<file path="config.mk">
export PLATFORM = ihp-sg13g2
export DESIGN_NAME = logic_pipe
export DESIGN_NICKNAME = d
export VERILOG_FILES = /design/src/rtl/logic_pkg.sv /design/src/rtl/nand_vec.sv /design/src/rtl/logic_pipe.sv
export SDC_FILE = /design/constraint.sdc
export NUM_CORES = 1
export LEC_CHECK = 0
export CAP_MARGIN = 40
export CORE_AREA = 18 18 96 99
export CTS_BUF_LIST = sg13g2_buf_16
export DETAILED_ROUTE_END_ITERATION = 16
export DIE_AREA = 0 0 114 117
export DONT_BUFFER_PORTS = 1
export PLACE_DENSITY = 0.46
export SLEW_MARGIN = 25
export SYNTH_ARGS = -nofsm -noshare
export SYNTH_HDL_FRONTEND = slang
export SYNTH_SLANG_ARGS = --single-unit
export TNS_END_PERCENT = 50
</file>
<file path="constraint.sdc">
create_clock -name clk -period 2 [get_ports clk]
set_input_delay 0.5 -clock clk [delete_from_list [all_inputs] [get_ports clk]]
set_output_delay 0.5 -clock clk [all_outputs]
set_load 0.01 [all_outputs]
</file>
<file path="src/rtl/logic_pkg.sv">
// Shared definitions for the NAND-built logic pipeline.
//   op_e       : operation select encodings (2 bits)
//   occ_width  : width of the occupancy counter for a given stage count
package logic_pkg;

  typedef enum logic [1:0] {
    OP_NOT  = 2'b00,
    OP_NAND = 2'b01,
    OP_AND  = 2'b10,
    OP_OR   = 2'b11
  } op_e;

  // Enough bits to count 0..stages inclusive.
  function automatic int occ_width(input int stages);
    return (stages < 1) ? 1 : $clog2(stages + 1);
  endfunction

endpackage

</file>
<file path="src/rtl/nand_vec.sv">
// Bitwise array of 2-input NAND cells; the only logic primitive in the
// logic_pipe datapath.
//   a, b : WIDTH-bit operands
//   y    : WIDTH-bit result, y[i] = ~(a[i] & b[i])
module nand_vec #(
  parameter int WIDTH = 8
) (
  input  logic [WIDTH-1:0] a,
  input  logic [WIDTH-1:0] b,
  output logic [WIDTH-1:0] y
);

  assign y = ~(a & b);

endmodule

</file>
<file path="src/rtl/logic_pipe.sv">
// Pipelined bitwise logic unit (NOT / NAND / AND / OR) with valid/ready
// handshakes on both sides. The result is formed from NAND arrays only,
// captured in stage 0, and carried through STAGES register stages.
//   clk, rst_n          : clock, asynchronous active-low reset
//   in_valid / in_ready : upstream handshake for a, b, op
//   a, b                : WIDTH-bit operands (b ignored for NOT)
//   op                  : 00 NOT, 01 NAND, 10 AND, 11 OR
//   out_valid/out_ready : downstream handshake for z
//   z                   : registered result (last stage)
//   occupancy           : number of valid stages currently held
module logic_pipe
  import logic_pkg::*;
#(
  parameter int WIDTH  = 8,
  parameter int STAGES = 2
) (
  input  logic                            clk,
  input  logic                            rst_n,
  input  logic                            in_valid,
  output logic                            in_ready,
  input  logic [WIDTH-1:0]                a,
  input  logic [WIDTH-1:0]                b,
  input  logic [1:0]                      op,
  output logic                            out_valid,
  input  logic                            out_ready,
  output logic [WIDTH-1:0]                z,
  output logic [occ_width(STAGES)-1:0]    occupancy
);

  localparam int OW = occ_width(STAGES);

  // ---------------------------------------------------------------------
  // NAND-only datapath
  // ---------------------------------------------------------------------
  logic [WIDTH-1:0] nand_ab;
  logic [WIDTH-1:0] nand_aa;
  logic [WIDTH-1:0] nand_bb;
  logic [WIDTH-1:0] and_ab;
  logic [WIDTH-1:0] or_ab;
  logic [WIDTH-1:0] result;

  nand_vec #(.WIDTH(WIDTH)) u_nand_ab (.a(a),       .b(b),       .y(nand_ab));
  nand_vec #(.WIDTH(WIDTH)) u_nand_aa (.a(a),       .b(a),       .y(nand_aa));
  nand_vec #(.WIDTH(WIDTH)) u_nand_bb (.a(b),       .b(b),       .y(nand_bb));
  nand_vec #(.WIDTH(WIDTH)) u_and     (.a(nand_ab), .b(nand_ab), .y(and_ab));
  nand_vec #(.WIDTH(WIDTH)) u_or      (.a(nand_aa), .b(nand_bb), .y(or_ab));

  always_comb begin
    result = '0;
    case (op_e'(op))
      OP_NOT:  result = nand_aa;
      OP_NAND: result = nand_ab;
      OP_AND:  result = and_ab;
      OP_OR:   result = or_ab;
      default: result = '0;
    endcase
  end

  // ---------------------------------------------------------------------
  // Pipeline stages
  // ---------------------------------------------------------------------
  logic [STAGES-1:0]            stage_valid;
  logic [STAGES-1:0]            stage_load;
  logic [STAGES-1:0][WIDTH-1:0] stage_data;
  logic                         in_xfer;
  logic                         out_xfer;

  assign in_ready  = rst_n & stage_load[0];
  assign in_xfer   = in_valid & in_ready;
  assign out_valid = stage_valid[STAGES-1];
  assign out_xfer  = out_valid & out_ready;
  assign z         = stage_data[STAGES-1];

  for (genvar k = 0; k < STAGES; k++) begin : g_stage
    logic             src_valid;
    logic [WIDTH-1:0] src_data;

    // Unrolled form of "load[k] = !valid[k] || load[k+1]": a stage may load
    // when the sink is ready or any stage from k to the end has a hole.
    // Written without the recursive chain so no bit depends on its neighbour.
    assign stage_load[k] = out_ready | ~(&stage_valid[STAGES-1:k]);

    if (k == 0) begin : g_head
      assign src_valid = in_xfer;
      assign src_data  = result;
    end else begin : g_body
      assign src_valid = stage_valid[k-1];
      assign src_data  = stage_data[k-1];
    end

    // Data only moves with a valid token so bubbles leave z untouched.
    always_ff @(posedge clk or negedge rst_n) begin
      if (!rst_n) begin
        stage_valid[k] <= 1'b0;
        stage_data[k]  <= '0;
      end else if (stage_load[k]) begin
        stage_valid[k] <= src_valid;
        if (src_valid) begin
          stage_data[k] <= src_data;
        end
      end
    end
  end

  // ---------------------------------------------------------------------
  // Occupancy counter
  // ---------------------------------------------------------------------
  always_ff @(posedge clk or negedge rst_n) begin
    if (!rst_n) begin
      occupancy <= '0;
    end else begin
      case ({in_xfer, out_xfer})
        2'b10: if (occupancy != OW'(STAGES)) occupancy <= occupancy + OW'(1);
        2'b01: if (occupancy != '0)          occupancy <= occupancy - OW'(1);
        default: occupancy <= occupancy;
      endcase
    end
  end

endmodule

</file>
==> flow_summary_export.csv, run 1 <==
group,metric,value,unit
clocking,post_cts_resized,0,
floorplan,initial_utilization,30.2,%
floorplan,taps,0,
critical_path,startpoint_type,"input pin",
routing,drtPass1Iterations,4,
finish,final_nets,136,
synthesis,synthDistinctLibCells,19,
floorplan,dieWidth,114,microns
power_and_ir_drop,ir_worst_vdd,1.54,mV
sta,setup_viol,0,
power_and_ir_drop,switching_share,17.1,%
placement,place_worst_setup_slack,0.544,ns
global_routing,track_usage,3.56,%
routing,dr.first_iter.drc_count,24,
routing,dr_total_vias,763,
sta,fmax,763,MHz
sta,period_share,65.5,%
sta,max-slew-margin-rel,91.6,%
routing,viasPerCell,6.81,
sta,period_minus_slack,1.31,ns
global_routing,grt_pass1_wl,4.94,mm
finish,drive_above_1_share,5.36,%
floorplan,io_pins,34,
floorplan,die-area,0.0133,sq mm
power_and_ir_drop,comb_power_share,7.6,%
clocking,cts.sinks,20,
critical_path,cp.required,2.00,ns
clocking,htree_levels,2,
global_routing,grt_pass1_vias,809,
sta,rsz0062_at_grt,"false",
sta,clock_skew,0.00147,ns
routing,drt_wl_total,3.16,mm
sta,worst_pin_slew,0.211,ns
sta,final_max_slew_viol_count,0,
routing,ant_nets,0,
synthesis,synth-seq-area-share,52.5,%
power_and_ir_drop,leakage,267,nW
job,maxCapViolCount,0,
finish,diodes,0,
global_routing,globalRouteOverflowTotal,0,
floorplan,die_y,117,microns
synthesis,ys_warn_count,1,
critical_path,cp_max_fo,8,
synthesis,ys_ff_latch,20,
placement,io_buffers,0,
sta,hold_slack,0.279,ns
clocking,cts.clk_slew.worst_paths,0.02,ns
global_routing,grt_max_degree,24,
sta,hold_violations,0,
worst_hold_path,hold_class,"reg2reg",
synthesis,netlist_instances,109,
critical_path,cp-end-kind,"register",
power_and_ir_drop,clock_power_share,36.3,%
critical_path,critPathKind,"in2reg",
sta,tns,0,ns
placement,dp_hpwl,2.53,mm
global_routing,antenna_found_initial,0,
routing,drc,0,
finish,area_growth,10.3,%
floorplan,rows,21,
sta,drv_fanout,0,
sta,setup_slack,0.690,ns
synthesis,synth.avg_cell_area,17.1,sq um
clocking,cts_inserted_buffers,5,
clocking,clock_latency,0.13,ns
power_and_ir_drop,internal-power,1.10,mW
power_and_ir_drop,p_per_area,645,mW/mm^2
run_status,status,"complete, no violations",
placement,place_congestion,0.549,
clocking,tritoncts,"done",
synthesis,synth.cell_area,0.00187,sq mm
power_and_ir_drop,p_sw,227,uW
synthesis,syn-num-nets,131,
routing,drt-wirelength-per-cell,28.2,microns
clocking,clock_path_buffers,2,
clocking,cts_hold_buf,0,
clocking,cts_setup_buffers,0,
power_and_ir_drop,sequentialPowerShare,56.1,%
clocking,root_buffer,"buf_16",
floorplan,core_region_area,0.00617,sq mm
critical_path,crit_arrival,1.31,ns
## registers in the layout, summed over array words and instances (netlist names)
signal	cells
occupancy	2
g_stage.src_data	8
g_stage.src_valid	1
z	8
out_valid	1
## power by group through the flow
stage          clock (mW)  sequential [mW]  combinational (mW)
3_5_place_dp            0            0.756              0.0999
6_report            0.482            0.744               0.100
2_1_floorplan           0            0.729              0.0943
3_3_place_gp            0            0.753              0.0990
5_1_grt             0.507            0.761               0.114
4_1_cts             0.491            0.751               0.102
## placed cells by master, fill, tap and decap left out
cell type  count
nor2_1         2
mux2_1         8
and3_1         2
buf_16         5
dfrbpq_1      20
nand2_1       17
nand3b_1       3
nand3_1        9
and2_1         2
or2_1          1
a221oi_1       2
buf_1          2
nand2_2        1
nor2b_1        1
nand2b_1       2
inv_1          1
o21ai_1       32
a21oi_1        2
## layer usage
layer	GRT usage, %	routed length (microns)	share of wire, %
Metal4	0	10	0.32
Metal2	8.04	1550	49
Metal5	0	0	0
Metal3	6.34	1600	50
## synth_stat cells
master | instances | area, sq um
o21ai_1 | 32 | 290
dfrbpq_1 | 20 | 980
nand2_1 | 17 | 123
nand3_1 | 9 | 81.6
mux2_1 | 8 | 145
nand3b_1 | 3 | 38.1
a21oi_1 | 2 | 18.1
a221oi_1 | 2 | 29.0
and2_1 | 2 | 18.1
and3_1 | 2 | 25.4
buf_2 | 2 | 18.1
nand2b_1 | 2 | 18.1
nor2_1 | 2 | 14.5
buf_1 | 1 | 7.26
buf_8 | 1 | 23.6
inv_1 | 1 | 5.44
nand2_2 | 1 | 10.9
nor2b_1 | 1 | 9.07
or2_1 | 1 | 9.07
## area by class of cell
| cell class | instances | area (sq um) |
|---|---|---|
| Fill cell | 404 | 4120 |
| Sequential cell | 20 | 980 |
| Multi-Input combinational cell | 84 | 831 |
| Clock buffer | 5 | 227 |
| Timing Repair Buffer | 2 | 14.5 |
| Inverter | 1 | 5.44 |
## through the flow
stage / util (%) / total power [mW] / instances / area [sq um]
CTS: 33.3 / 1.34 / 112 / 2060
global placement: 29.7 / 0.852 / 107 / 1830
global route: 33.3 / 1.38 / 112 / 2060
detailed placement: 29.7 / 0.856 / 107 / 1830
floorplan: - / 0.823 / 109 / 1870
finish: 33.3 / 1.33 / 112 / 2060
## worst max-delay path, stage by stage
cell      delay [ns]
nand3b_1        0.15
nand3_1         0.16
buf_1           0.18
buf_1           0.19
nand2_1         0.08
o21ai_1         0.04
## worst paths after layout
kind                                         from  depth (start not counted)  slack, ns                     end
min reg2reg                g_stage[1].src_data[6]                          2       0.28  g_stage[1].src_data[6]
max reg2reg                             out_valid                          6       0.80  g_stage[1].src_data[4]
min                        g_stage[1].src_data[6]                          2       0.28  g_stage[1].src_data[6]
max                                     out_ready                          6       0.69  g_stage[1].src_data[4]
min in group asynchronous                   rst_n                          0       0.47                    z[4]
max in group asynchronous                   rst_n                          0       1.51    g_stage[1].src_valid
## kinds of logic (layout without fill, tap and decap cells)
| kind of cell | count (synthesis) | count (layout) | share of synthesized area (%) |
|---|---|---|---|
| and+or+nand+nor | 40 | 40 | 18.7 |
| DFF | 20 | 20 | 52.5 |
| buffers and inverters | 5 | 8 | 2.92 |
| AOI/OAI and AO/OA | 36 | 36 | 18.1 |
| muxes | 8 | 8 | 7.78 |
Note: power is estimated with default switching activity, not from simulation.
==> run 2: changes to the inputs <==
--- a/config.mk
+++ b/config.mk
@@ -11,7 +11,7 @@
 export DETAILED_ROUTE_END_ITERATION = 16
 export DIE_AREA = 0 0 114 117
 export DONT_BUFFER_PORTS = 1
-export PLACE_DENSITY = 0.46
+export PLACE_DENSITY = 0.48
 export SLEW_MARGIN = 25
 export SYNTH_ARGS = -nofsm -noshare
 export SYNTH_HDL_FRONTEND = slang
==> constraint.sdc (replaced) <==
create_clock -name clk -period 1.1 [get_ports clk]
set_input_delay 0.275 -clock clk [delete_from_list [all_inputs] [get_ports clk]]
set_output_delay 0.275 -clock clk [all_outputs]
set_load 0.01 [all_outputs]
==> run 2 against run 1 <==
Global-route usage decreased by 0.14 points. Die area stayed put. Core utilization rose by 0.62 points. Sequential power is 81% higher. Sequential share of layout area shrank 0.87 points. Largest cell class unchanged. First-iteration DRC count up 17%. Total power rose by 82%.
==> flow_summary_export.csv, run 2 (synthesis gave the netlist of run 1 again) <==
group,metric,value,unit
routing,drtPass1Iterations,4,
critical_path,cp_num_cells,3,
global_routing,globalRouteOverflowTotal,0,
global_routing,grt_max_degree,24,
finish,final_util,34.0,%
power_and_ir_drop,p_per_area,1150,mW/mm^2
floorplan,dieWidth,114,microns
finish,n_fill_cell,404,
power_and_ir_drop,internal-power,2.00,mW
power_and_ir_drop,comb_power_share,7.9,%
routing,drt_wl_total,3.20,mm
clocking,cts_setup_buffers,0,
power_and_ir_drop,switching_share,17.1,%
routing,drt-wirelength-per-cell,27.6,microns
clocking,cts_inserted_buffers,5,
finish,diodes,0,
global_routing,antenna_found_initial,0,
floorplan,taps,0,
critical_path,ff2ff_path_depth,6,
clocking,cts_hold_buf,0,
critical_path,rr_endpoint,"g_stage[1].src_data[4]",
routing,metal2Wirelength,1.67,mm
sta,rsz0062_at_grt,"false",
placement,io_buffers,0,
sta,period_minus_slack,0.921,ns
floorplan,die_y,117,microns
critical_path,crit_path_max_incr_delay,0.20,ns
critical_path,critPathTopFamily,"simple AND/OR/NAND/NOR gates",
critical_path,cp-end-kind,"primary output",
sta,fmax,1090,MHz
power_and_ir_drop,leakage,266,nW
global_routing,track_usage,3.42,%
sta,clock_skew,0.000757,ns
finish,register_area,980,sq um
floorplan,die-area,0.0133,sq mm
routing,dr.first_iter.drc_count,28,
routing,highest_layer,"Metal4",
floorplan,rows,21,
routing,wl_metal3,1.51,mm
sta,worst_pin_slew,0.176,ns
critical_path,regToRegSetupSlack,0.20,ns
power_and_ir_drop,p_sw,414,uW
power_and_ir_drop,sequentialPowerShare,55.9,%
placement,place_congestion,0.532,
clocking,tritoncts,"done",
critical_path,setup.worst_path.start,"g_stage[1].src_valid",
sta,tns,0,ns
floorplan,initial_utilization,30.2,%
clocking,cts.clk_slew.worst_paths,0.02,ns
clocking,htree_levels,2,
critical_path,startpoint_type,"register",
floorplan,io_pins,34,
routing,dr_total_vias,769,
routing,ant_nets,0,
critical_path,r2r-start,"g_stage[1].src_valid",
sta,final_max_slew_viol_count,0,
power_and_ir_drop,clock_power_share,36.2,%
global_routing,grt_pass1_wl,4.91,mm
sta,setup_viol,0,
critical_path,worst-path-buf-inv,1,
finish,multi_input_area,831,sq um
critical_path,path_cells,"nand3b_1, buf_1, and2_1",
critical_path,cp_slowest_cell,"dfrbpq_1",
critical_path,crit_path_end,"in_ready",
placement,dp_hpwl,2.58,mm
finish,final_nets,140,
finish,final_cell_mix,"32 x o21ai_1, 20 x dfrbpq_1, 17 x nand2_1, 9 x nand3_1, 8 x mux2_1",
run_status,status,"complete, no violations",
routing,viasPerCell,6.63,
clocking,clock_path_buffers,2,
worst_hold_path,hold_class,"in2async",
floorplan,core_region_area,0.00617,sq mm
job,maxCapViolCount,0,
critical_path,cp_max_fo,3,
sta,period_share,83.7,%
clocking,root_buffer,"buf_16",
sta,drv_fanout,0,
routing,drc,0,
power_and_ir_drop,ir_worst_vdd,3.18,mV
global_routing,grt_pass1_vias,796,
finish,drive_above_1_share,6.90,%
critical_path,cp.required,0.82,ns
critical_path,crit_arrival,0.65,ns
clocking,cts.sinks,20,
sta,hold_violations,0,
finish,area_growth,12.4,%
critical_path,critPathKind,"reg2out",
finish,final_common_cell,"o21ai_1",
routing,metal4_length,15,microns
clocking,post_cts_resized,0,
sta,max-slew-margin-rel,93.0,%
clocking,clock_latency,0.13,ns
## run 2: cell count changes in the layout (fill, tap and decap cells not counted)
cell and delta:
buf_1 +2, buf_2 +1, buf_4 +1
## run 2: routing by layer
metal,up-vias,track usage [%]
Metal1,422,-
Metal2,337,8.07
Metal3,10,5.81
Metal4,0,0
Metal5,-,0
## run 2: worst reg2reg max path: stages, from the launching register on
cell      delay, ns
dfrbpq_1       0.20
nand3b_1       0.11
nand3_1        0.11
buf_4          0.13
buf_2          0.11
nand2_1        0.07
o21ai_1        0.04
## run 2: power groups by stage
stage                     combinational [mW]  sequential [mW]  clock (mW)
after CTS                              0.192             1.36       0.890
after global routing                   0.212             1.38       0.917
after floorplan                        0.172             1.33           0
after global placement                 0.188             1.37           0
after detailed placement               0.192             1.37           0
final                                  0.190             1.35       0.875
## run 2: layout make-up
cell class | count | area share (%)
clock buffer | 5 | 10.8
inverter | 1 | 0.260
multi-input combinational | 84 | 39.7
sequential | 20 | 46.8
timing repair buffer | 6 | 2.51
## run 2: metrics by stage
step	std cells	setup WS [ns]	area [sq um]	total power [mW]	hold slack, ns
4_1_cts	116	0.172	2100	2.45	0.243
3_5_place_dp	111	0.0935	1870	1.56	0.281
6_report	116	0.179	2100	2.42	0.241
2_1_floorplan	109	0.157	1870	1.50	0.262
5_1_grt	116	0.0914	2100	2.51	0.243
3_3_place_gp	111	0.119	1870	1.56	0.281
## run 2: worst min path at each step
| stage | start | end | depth (start not counted) |
|---|---|---|---|
| after floorplan | g_stage[1].src_data[0] | g_stage[1].src_data[0] | 2 |
| after global placement | g_stage[1].src_data[0] | g_stage[1].src_data[0] | 2 |
| after detailed placement | g_stage[1].src_data[3] | g_stage[1].src_data[3] | 2 |
| after CTS | rst_n | occupancy[1] | 0 |
| after global routing | rst_n | occupancy[1] | 0 |
| final | rst_n | occupancy[1] | 0 |
